<file path="src/rtl/key_debounce.sv">
// key_debounce
//   Multi-key pushbutton debouncer. Each raw pin is mapped to the logical
//   domain (1 = pressed), passed through a two-flop synchronizer, then
//   filtered by a per-key FSM. The FSM only changes the debounced level once
//   the synchronized input has held its new value for STABLE_TICKS
//   consecutive clken ticks.
//
//   Optional feature macro: KEY_DEBOUNCE_PRESS_PULSE_EN
//     defined   : keypress pulses for one clock on each debounced press
//     undefined : keypress is tied to all-zeros (port list unchanged)
//
// Parameters
//   NKEYS        number of independent keys (1..8)
//   STABLE_TICKS clken ticks a new level must persist (1..255)
//   ACTIVE_LOW   1: raw pin low means pressed; 0: raw pin high means pressed
//
// Ports
//   clock     master clock
//   reset     asynchronous, active-high reset
//   clken     one-clock time-base tick
//   keyraw    asynchronous raw pushbutton pins
//   keyout    debounced level per key, 1 = pressed
//   keypress  one-clock pulse on each debounced press (see macro above)
//
// FSM states (per key)
//   state   | meaning
//   LO      | released, waiting for s2 = 1
//   RISE    | s2 = 1, counting ticks toward press
//   HI      | pressed, waiting for s2 = 0
//   FALL    | s2 = 0, counting ticks toward release
module key_debounce #(
  parameter int NKEYS        = 4,
  parameter int STABLE_TICKS = 5,
  parameter bit ACTIVE_LOW   = 1'b1
) (
  input  logic             clock,
  input  logic             reset,
  input  logic             clken,
  input  logic [NKEYS-1:0] keyraw,
  output logic [NKEYS-1:0] keyout,
  output logic [NKEYS-1:0] keypress
);

  typedef enum logic [1:0] {
    ST_LO   = 2'd0,
    ST_RISE = 2'd1,
    ST_HI   = 2'd2,
    ST_FALL = 2'd3
  } state_t;

  localparam logic [7:0] CNT_LAST = 8'(STABLE_TICKS - 1);

  logic [NKEYS-1:0] key_log;
  logic [NKEYS-1:0] s1_q;
  logic [NKEYS-1:0] s2_q;
  state_t           state_q [NKEYS];
  state_t           state_d [NKEYS];
  logic [7:0]       cnt_q   [NKEYS];
  logic [7:0]       cnt_d   [NKEYS];
  logic [NKEYS-1:0] keyout_q;
  logic [NKEYS-1:0] keyout_d;

  assign key_log = ACTIVE_LOW ? ~keyraw : keyraw;

  always_ff @(posedge clock or posedge reset) begin
    if (reset) begin
      s1_q <= '0;
      s2_q <= '0;
    end else begin
      s1_q <= key_log;
      s2_q <= s1_q;
    end
  end

  always_ff @(posedge clock or posedge reset) begin
    if (reset) begin
      for (int k = 0; k < NKEYS; k++) begin
        state_q[k] <= ST_LO;
        cnt_q[k]   <= 8'd0;
      end
      keyout_q <= '0;
    end else begin
      for (int k = 0; k < NKEYS; k++) begin
        state_q[k] <= state_d[k];
        cnt_q[k]   <= cnt_d[k];
      end
      keyout_q <= keyout_d;
    end
  end

  // A reversal of s2 is tested before the tick, so it wins over a terminal
  // tick in the same cycle and aborts the transition.
  always_comb begin
    state_d  = state_q;
    cnt_d    = cnt_q;
    keyout_d = '0;
    for (int k = 0; k < NKEYS; k++) begin
      case (state_q[k])
        ST_LO: begin
          if (s2_q[k]) begin
            state_d[k] = ST_RISE;
            cnt_d[k]   = 8'd0;
          end
        end
        ST_RISE: begin
          if (!s2_q[k]) begin
            state_d[k] = ST_LO;
          end else if (clken && (cnt_q[k] == CNT_LAST)) begin
            state_d[k] = ST_HI;
          end else if (clken) begin
            cnt_d[k] = cnt_q[k] + 8'd1;
          end
        end
        ST_HI: begin
          if (!s2_q[k]) begin
            state_d[k] = ST_FALL;
            cnt_d[k]   = 8'd0;
          end
        end
        ST_FALL: begin
          if (s2_q[k]) begin
            state_d[k] = ST_HI;
          end else if (clken && (cnt_q[k] == CNT_LAST)) begin
            state_d[k] = ST_LO;
          end else if (clken) begin
            cnt_d[k] = cnt_q[k] + 8'd1;
          end
        end
      endcase
      // Registered from the next state so keyout and keypress share an edge.
      keyout_d[k] = (state_d[k] == ST_HI) || (state_d[k] == ST_FALL);
    end
  end

  assign keyout = keyout_q;

`ifdef KEY_DEBOUNCE_PRESS_PULSE_EN
  logic [NKEYS-1:0] press_q;
  logic [NKEYS-1:0] press_d;

  always_comb begin
    press_d = '0;
    for (int k = 0; k < NKEYS; k++) begin
      press_d[k] = (state_q[k] == ST_RISE) && (state_d[k] == ST_HI);
    end
  end

  always_ff @(posedge clock or posedge reset) begin
    if (reset) begin
      press_q <= '0;
    end else begin
      press_q <= press_d;
    end
  end

  assign keypress = press_q;
`else
  assign keypress = '0;
`endif

endmodule

</file>
<file path="config.mk">
export PLATFORM = asap7
export DESIGN_NAME = key_debounce
export DESIGN_NICKNAME = d
export VERILOG_FILES = /design/src/rtl/key_debounce.sv
export SDC_FILE = /design/constraint.sdc
export NUM_CORES = 1
export LEC_CHECK = 0
export BUFFER_PORTS_ARGS = -buffer_cell BUFx2_ASAP7_75t_R
export CORE_ASPECT_RATIO = 2
export CORE_MARGIN = 0.5
export CORE_UTILIZATION = 43
export CORNER = TC
export DETAILED_ROUTE_END_ITERATION = 8
export SYNTH_ARGS = -nofsm -noshare
export SYNTH_HDL_FRONTEND = slang
export SYNTH_SLANG_ARGS = --single-unit
</file>
<file path="constraint.sdc">
# times in ps, capacitances in fF
create_clock -name clock -period 440 [get_ports clock]
set_clock_uncertainty 5 [all_clocks]
set_input_delay 110 -clock clock [delete_from_list [all_inputs] [get_ports clock]]
set_output_delay 110 -clock clock [all_outputs]
set_load 0.5 [all_outputs]
</file>
==> run metrics, run 1 <==
run status complete, no violations; pin count of the biggest net entering global routing 49; final weighted congestion of routability-driven global placement 0.514; VDD IR-drop max 2010 µV; initial cell density of the core 43.9%; type of the worst setup path flip-flop to output pin; Area contributors post-synth DFFASRHQNx1_ASAP7_75t_R 44%, INVx1_ASAP7_75t_R 5.1%, AND4x1_ASAP7_75t_R 3.9%; total DRC errors in the routed layout 0; final count of hold timing violations 0; clock sink count 48; NumNets Final 350; via count of the first global-routing pass 2609; area of the die 119 µm²; number of antenna-violating nets in the routed design 0; buffer cell driving the clock tree root BUFx4_ASAP7_75t_R; Core ar. 95.2 µm²; number of cells on the worst hold path 1; Seq cells post-synth 48; Max Root-Sink Buffers 2; number of buffers added on ports 10; Die Height 14.9 µm; count of maximum capacitance violations 0; global-route wire length before repair 1.18 mm; CTS H-tree depth 2; Clk network pwr share 15.8%; class of the tightest hold or removal check flip-flop to flip-flop; static leakage 0.0283 µW; aggregate negative setup slack 0 ps; Final Routed Wirelength 707 µm; average routed wire per standard cell 1.59 µm; synthesis warning total 1; Setup violations, final 0; Crit path required time 325 ps; TritonCTS clock tree done; slew of the pin with the lowest slew margin 216 ps; clock-pin slew of the registers on the worst-case setup and hold paths 28 ps; post-detailed-placement half-perimeter wirelength 514 µm; worst path setup slack after routing 150 ps; count of routing violations after the opening detailed-route iteration 32; Switching Power 210 µW; layout-stage area growth over the synthesis result 12.0%; Arr. time, crit path 175 ps; via density per instance 6.20; diodes inserted 0; worst reg-to-reg setup slack 160 ps; post-route fraction of the period consumed by the critical path 65.8%; remaining max-slew budget at the tightest pin 32.5%; highest clock rate 3450 MHz; hold_ws 37.5 ps; Comb pwr share 44.1%; Tot GR Track Use 7.95%; synth unique cells 37; number of post-CTS setup repair buffers 0; Avg Synthesized Cell Area 0.141 µm²; sequential-to-total area share from yosys stat 43.5%; Yosys top cell area share 43.5%; worst r2r dst cnt_q[2]; width of the die 7.97 µm; sequential fraction of design power 40.1%; largest fanout on the critical path 4; post-synthesis instance area 41.8 µm²; detailed-router iteration count before antenna repair 2; WHS Endpoint s2_q[0]; standard-cell row count 51; # fillers 558; Post-Syn Instances 296; clock buffers created by TritonCTS 5; P_int 264 µW; reg-to-reg critical path startpoint state_q[0]; PD cells 10100 mW/mm²; max-slew violation count 0; post-cts repair resize count 0; post-route minimum period 290 ps; startpoint of the tightest hold check path s1_q[0]; Top Ports 15; Clock Latency Late Sink 59 ps; routed vias 2763; sequential cell area in the final layout 18.2 µm²; residual overflow from global routing 0; crit path capture type output pin; Multi-input gate area 19.6 µm²; quantity of hold-fixing buffers added after cts 0; setup repair after global routing missed its margin false; path depth of the worst reg2reg path 4; switching part of the total 44.2%; startpoint class of the critical path flip-flop; post-placement worst setup slack 106 ps; largest area contributor in the synthesized netlist DFFASRHQNx1_ASAP7_75t_R; fraction of final layout cells sized beyond drive strength 1 18.9%
[metal layers]
layer  global-route usage (%)  part of all wire, %  routed length [µm]
M2                       16.5                   36                 255
M3                       17.9                   58                 410
M4                       1.07                  3.3                  23
M5                       2.78                  2.4                  17
M6                          0                    0                   0
M7                          0                    0                   0
[worst max-delay path, cell delays in order, from the launching register on]
cell and delay, ps:
DFFASRHQNx1_ASAP7_75t_R 80, INVx1_ASAP7_75t_R 16, BUFx2_ASAP7_75t_R 20
[power groups by stage]
stage	Sequential, µW	Clock [µW]	Combinational, µW
after floorplan	170	0	218
after global placement	194	0	207
after detailed placement	194	0	209
after CTS	190	76.9	209
after global routing	194	80.4	220
final	190	74.7	209
[cell families (layout without fill, tap and decap cells)]
logic type / count (synthesis) / after routing / synth area share (%)
compound gates: 65 / 65 / 19.2
xor+xnor: 8 / 8 / 3.14
buf+inv: 69 / 67 / 9.28
flops: 48 / 48 / 43.5
other cells: 2 / 52 / 0.209
simple gates: 104 / 104 / 24.7
[flip-flops by register name, indices dropped and copies added, names as in the netlist]
register / cells
cnt_q: 32
state_q: 7
s1_q: 4
s2_q: 4
keyout: 1
[synthesized netlist by cell type (all sizes together)]
cell type,count
OAI21,9
AOI211,5
NAND2,11
AOI22,4
TIEHI,1
XOR2,4
AND2,9
OA211,4
INV,49
AND4,17
OA21,6
OR2,6
AOI21,10
AO221,9
AO21,14
XNOR2,4
OAI22,3
OR3,18
AO22,1
NOR2,13
AND3,14
DFFASRHQN,48
AND5,5
OR5,3
BUF,20
OR4,7
NOR3,1
TIELO,1
[worst max path at each step]
stage | from | endpoint | slack (ps) | cells after the start
floorplan | clken | cnt_q[30] | 162 | 5
global placement | clken | cnt_q[3] | 109 | 5
detailed placement | clken | cnt_q[2] | 106 | 5
CTS | state_q[7] | keyout[0] | 148 | 2
global route | state_q[3] | keyout[2] | 143 | 2
finish | state_q[7] | keyout[0] | 150 | 2
[layout by cell type, fill, tap and decap left out, drive strengths merged, types with 5 or more instances in the layout]
master / synthesis / final
INV: 49 / 50
OR2: 6 / 6
DFFASRHQN: 48 / 48
OA21: 6 / 6
AND5: 5 / 5
BUF: 20 / 17
NOR2: 13 / 13
OAI21: 9 / 9
AOI21: 10 / 10
TIEHI: 1 / 48
AND4: 17 / 17
NAND2: 11 / 11
OR3: 18 / 18
AND2: 9 / 9
AO21: 14 / 14
AOI211: 5 / 5
OR4: 7 / 7
AND3: 14 / 14
AO221: 9 / 9
[per-stage QoR]
step / cell area [µm²] / instances / utilization [%] / total power (µW)
6_report: 46.8 / 446 / 49.2 / 474
2_1_floorplan: 44.0 / 346 / - / 388
4_1_cts: 46.8 / 446 / 49.2 / 476
3_5_place_dp: 46.0 / 438 / 48.3 / 402
3_3_place_gp: 46.0 / 438 / 48.3 / 400
5_1_grt: 46.8 / 446 / 49.2 / 494
[area by class of cell]
type,instances,area share (%)
tie,52,4.86
clock buffer,7,1.62
inverter,49,4.61
tap,102,6.36
timing repair buffer,10,1.56
clock inverter,1,0.187
multi-input combinational,177,41.9
sequential,48,38.9
(Power assumes the default switching activity.)
==> run 2, diff against run 1 <==
Clock period 440 ps to 270 ps, I/O delays scaled along.
==> run metrics, run 2 (synthesized netlist as in run 1, its figures left out) <==
run status complete, no violations; worst r2r dst cnt_q[15]; Core ar. 95.2 µm²; number of cells on the worst hold path 2; class of the tightest hold or removal check input port to flip-flop; hold_ws 5.27 ps; GRT M4 Usage 1.44%; CTS H-tree depth 2; post-detailed-placement half-perimeter wirelength 557 µm; VDD IR-drop max 3840 µV; number of buffers added on ports 10; Tot GR Track Use 8.41%; average routed wire per standard cell 1.54 µm; Arr. time, crit path 178 ps; standard-cell row count 51; Max Root-Sink Buffers 2; fraction of final layout cells sized beyond drive strength 1 25.8%; Final Routed Wirelength 735 µm; NumNets Final 383; layout-stage area growth over the synthesis result 19.1%; area of the die 119 µm²; Die Height 14.9 µm; max-slew violation count 0; Setup violations, final 0; type of the worst setup path flip-flop to output pin; WHS Endpoint s1_q[1]; PD cells 16700 mW/mm²; clock sink count 48; via count of the first global-routing pass 2821; GRT M2 Usage 16.3%; top library cells by usage in the layout, fill and taps aside 48 x INVx1_ASAP7_75t_R, 48 x DFFASRHQNx1_ASAP7_75t_R, 48 x TIEHIx1_ASAP7_75t_R, 32 x BUFx3_ASAP7_75t_R, 17 x OR3x1_ASAP7_75t_R; worst reg-to-reg setup slack 22 ps; final weighted congestion of routability-driven global placement 0.536; width of the die 7.97 µm; largest registers ranked by flip-flop count cnt_q: 32 flops, state_q: 7 flops; clock-pin slew of the registers on the worst-case setup and hold paths 27 ps; crit path capture type output pin; post-route fraction of the period consumed by the critical path 92.6%; count of maximum capacitance violations 0; via density per instance 6.00; number of post-CTS setup repair buffers 0; remaining max-slew budget at the tightest pin 70.4%; aggregate negative setup slack 0 ps; static leakage 0.0334 µW; global-route wire length before repair 1.26 mm; routed vias 2869; most heavily used metal layer in global routing M3; quantity of hold-fixing buffers added after cts 0; number of flip-flops under the largest register name 32; reg-to-reg critical path startpoint cnt_q[8]; final count of hold timing violations 0; count of routing violations after the opening detailed-route iteration 28; startpoint of the tightest hold check path keyraw[1]; path depth of the worst reg2reg path 4; Clock Latency Late Sink 58 ps; diodes inserted 0; post-route minimum period 250 ps; detailed-router iteration count before antenna repair 4; highest clock rate 4000 MHz; clock buffers created by TritonCTS 5; buffer cell driving the clock tree root BUFx4_ASAP7_75t_R; slew of the pin with the lowest slew margin 94.6 ps; M3 track demand over resource 19.8%; residual overflow from global routing 0; post-cts repair resize count 0; Crit path required time 198 ps; startpoint class of the critical path flip-flop; number of antenna-violating nets in the routed design 0; top register by number of flip-flops cnt_q; Top Ports 15; total DRC errors in the routed layout 0; pin count of the biggest net entering global routing 49; setup repair after global routing missed its margin false; initial cell density of the core 43.9%; largest fanout on the critical path 3; TritonCTS clock tree done
-- run 2: changes by cell type in the layout (fill, tap and decap cells not counted) --
cell and delta:
BUFx2_ASAP7_75t_R -1, BUFx3_ASAP7_75t_R +32, INVx4_ASAP7_75t_R -1, BUFx6f_ASAP7_75t_R +1, BUFx8_ASAP7_75t_R +1
-- run 2: through the flow --
stage	cells	instance area [µm²]	total power (µW)	util (%)	setup WS [ps]
after detailed placement	471	48.9	713	51.4	11.2
final	478	49.8	831	52.3	19.9
after floorplan	346	44.0	632	-	25.1
after CTS	478	49.8	837	52.3	17.1
after global routing	478	49.8	867	52.3	11.4
after global placement	471	48.9	709	51.4	16.2
-- run 2: metal layers --
metal	wire length, µm	up-vias
M1	-	1126
M2	246	1647
M5	15	0
M4	27	15
M7	0	-
M3	444	81
M6	0	0
-- run 2: worst max-delay path by stage --
stage	startpoint	end	slack (ps)	cells after the start
global route	state_q[7]	keyout[0]	11	3
floorplan	cnt_q[5]	cnt_q[2]	25	4
finish	state_q[7]	keyout[0]	20	3
global placement	clken	cnt_q[2]	16	5
detailed placement	clken	cnt_q[2]	11	5
CTS	state_q[7]	keyout[0]	17	3
-- run 2: layout make-up --
class,count,area [µm²]
sequential,48,18.2
tie,52,2.27
inverter,49,2.16
fill,552,45.4
clock buffer,7,0.860
tap,102,2.97
timing repair buffer,43,3.67
multi-input combinational,177,19.6
-- run 2: critical path: stages (launching register included) --
cell	delay, ps
DFFASRHQNx1_ASAP7_75t_R	67
BUFx3_ASAP7_75t_R	28
INVx1_ASAP7_75t_R	9
BUFx2_ASAP7_75t_R	17
-- run 2: power by group --
| part | switching, µW | total (µW) | internal [µW] |
|---|---|---|---|
| clock | 65.6 | 124 | 58.5 |
| combinational | 233 | 427 | 194 |
| sequential | 49.7 | 280 | 230 |
==> run 3, diff against run 2 <==
Clock period 270 ps to 275 ps, I/O delays scaled along.
==> run metrics, run 3 (synthesized netlist as in run 1, its figures left out) <==
VDD IR-drop max 4150 µV; post-route minimum period 253 ps; routed vias 2888; clock sink count 48; aggregate negative setup slack 0 ps; count of maximum capacitance violations 0; run status complete, no violations; number of antenna-violating nets in the routed design 0; Top Ports 15; Clock Latency Late Sink 60 ps; crit path capture type output pin; Cells after DPL 468; remaining max-slew budget at the tightest pin 70.3%; Max Root-Sink Buffers 2; NumNets Final 380; number of buffers added on ports 10; fraction of final layout cells sized beyond drive strength 1 25.4%; post-cts repair resize count 0; layout-stage area growth over the synthesis result 18.6%; setup repair after global routing missed its margin false; number of flip-flops under the largest register name 32; via count of the first global-routing pass 2711; final weighted congestion of routability-driven global placement 0.526; total DRC errors in the routed layout 0; average routed wire per standard cell 1.55 µm; max-slew violation count 0; switching part of the total 42.7%; Crit path required time 201 ps; post-detailed-placement half-perimeter wirelength 556 µm; type of the worst setup path flip-flop to output pin; diodes inserted 0; worst reg-to-reg setup slack 22 ps; number of post-CTS setup repair buffers 0; TritonCTS clock tree done; sequential fraction of design power 34.3%; buffer cell driving the clock tree root BUFx4_ASAP7_75t_R; startpoint class of the critical path flip-flop; slew of the pin with the lowest slew margin 95.1 ps; largest registers ranked by flip-flop count cnt_q: 32 flops, state_q: 7 flops; clock buffers created by TritonCTS 5; Switching Power 344 µW; class of the tightest hold or removal check input port to flip-flop; clock-pin slew of the registers on the worst-case setup and hold paths 28 ps; Comb pwr share 50.9%; worst path setup slack after routing 22.0 ps; post-placement worst setup slack 16.7 ps; PD cells 16200 mW/mm²; Setup violations, final 0; highest clock rate 3950 MHz; CTS H-tree depth 2; largest fanout on the critical path 3; count of routing violations after the opening detailed-route iteration 35; detailed-router iteration count before antenna repair 4; P_int 461 µW; top register by number of flip-flops cnt_q; Core ar. 95.2 µm²; area of the die 119 µm²; post-route fraction of the period consumed by the critical path 92.0%; via density per instance 6.07; static leakage 0.0331 µW; width of the die 7.97 µm; top library cells by usage in the layout, fill and taps aside 48 x INVx1_ASAP7_75t_R, 48 x DFFASRHQNx1_ASAP7_75t_R, 48 x TIEHIx1_ASAP7_75t_R, 29 x BUFx3_ASAP7_75t_R, 17 x OR3x1_ASAP7_75t_R; residual overflow from global routing 0; standard-cell row count 51; Arr. time, crit path 179 ps; initial cell density of the core 43.9%; Clk network pwr share 14.7%; Tot GR Track Use 8.26%; quantity of hold-fixing buffers added after cts 0; pin count of the biggest net entering global routing 29; post-route non-filler standard cell count 476; global-route wire length before repair 1.22 mm; Die Height 14.9 µm; Final Routed Wirelength 736 µm; final count of hold timing violations 0
==> run 3: cell types whose count changed in the layout (fill, tap and decap cells not counted) <==
cell / before / now
BUFx6f_ASAP7_75t_R: 1 / 0
BUFx8_ASAP7_75t_R: 2 / 1
BUFx2_ASAP7_75t_R: 10 / 11
BUFx10_ASAP7_75t_R: 0 / 1
BUFx3_ASAP7_75t_R: 32 / 29
INVx4_ASAP7_75t_R: 0 / 1
==> run 3: power by group through the flow <==
stage / clock network, µW / registers (µW) / logic [µW]
CTS: 123 / 276 / 410
finish: 119 / 276 / 410
global route: 127 / 280 / 430
detailed placement: 0 / 281 / 409
global placement: 0 / 281 / 407
floorplan: 0 / 272 / 349
==> run 3: final timing paths <==
check | start | end | depth (start not counted)
max in group asynchronous | reset | cnt_q[4] | 3
worst max-delay path | state_q[3] | keyout[2] | 3
min in group asynchronous | reset | cnt_q[25] | 2
worst min-delay path | keyraw[1] | s1_q[1] | 2
worst min register to register | s1_q[2] | s2_q[2] | 1
worst max register to register | cnt_q[28] | cnt_q[28] | 4
==> run 3: metrics by stage <==
step / cell area, µm² / hold slack, ps / utilization [%] / power, µW
floorplan: 44.0 / 41.6 / - / 621
global placement: 48.7 / 42.4 / 51.2 / 687
detailed placement: 48.7 / 42.8 / 51.2 / 691
CTS: 49.5 / 3.66 / 52.1 / 809
global route: 49.5 / 1.49 / 52.1 / 837
finish: 49.5 / 5.71 / 52.1 / 805
==> run 3: cell type report <==
class                   count  area [µm²]
multi-input cells         177        19.6
clock inverters             1      0.0875
flip-flops and latches     48        18.2
inverters                  49        2.16
repair buffers             40        3.47
well taps                 102        2.97
fillers                   515        45.6
clock buffers               7       0.758
tie cells                  52        2.27
==> run 3: per-layer routing <==
layer | GRT usage, % | share of wire, % | vias to the layer above | wire length (µm)
M4 | 1.22 | 3.7 | 18 | 27
M6 | 0 | 0 | 0 | 0
M7 | 0 | 0 | - | 0
M2 | 16.2 | 34 | 1651 | 250
M1 | - | - | 1120 | -
M3 | 19.3 | 60 | 99 | 440
M5 | 2.85 | 2.4 | 0 | 18
==> run 3: critical path, stage by stage, from the launching register on <==
cell                     delay, ps
DFFASRHQNx1_ASAP7_75t_R         67
BUFx3_ASAP7_75t_R               28
INVx1_ASAP7_75t_R                9
BUFx2_ASAP7_75t_R               17
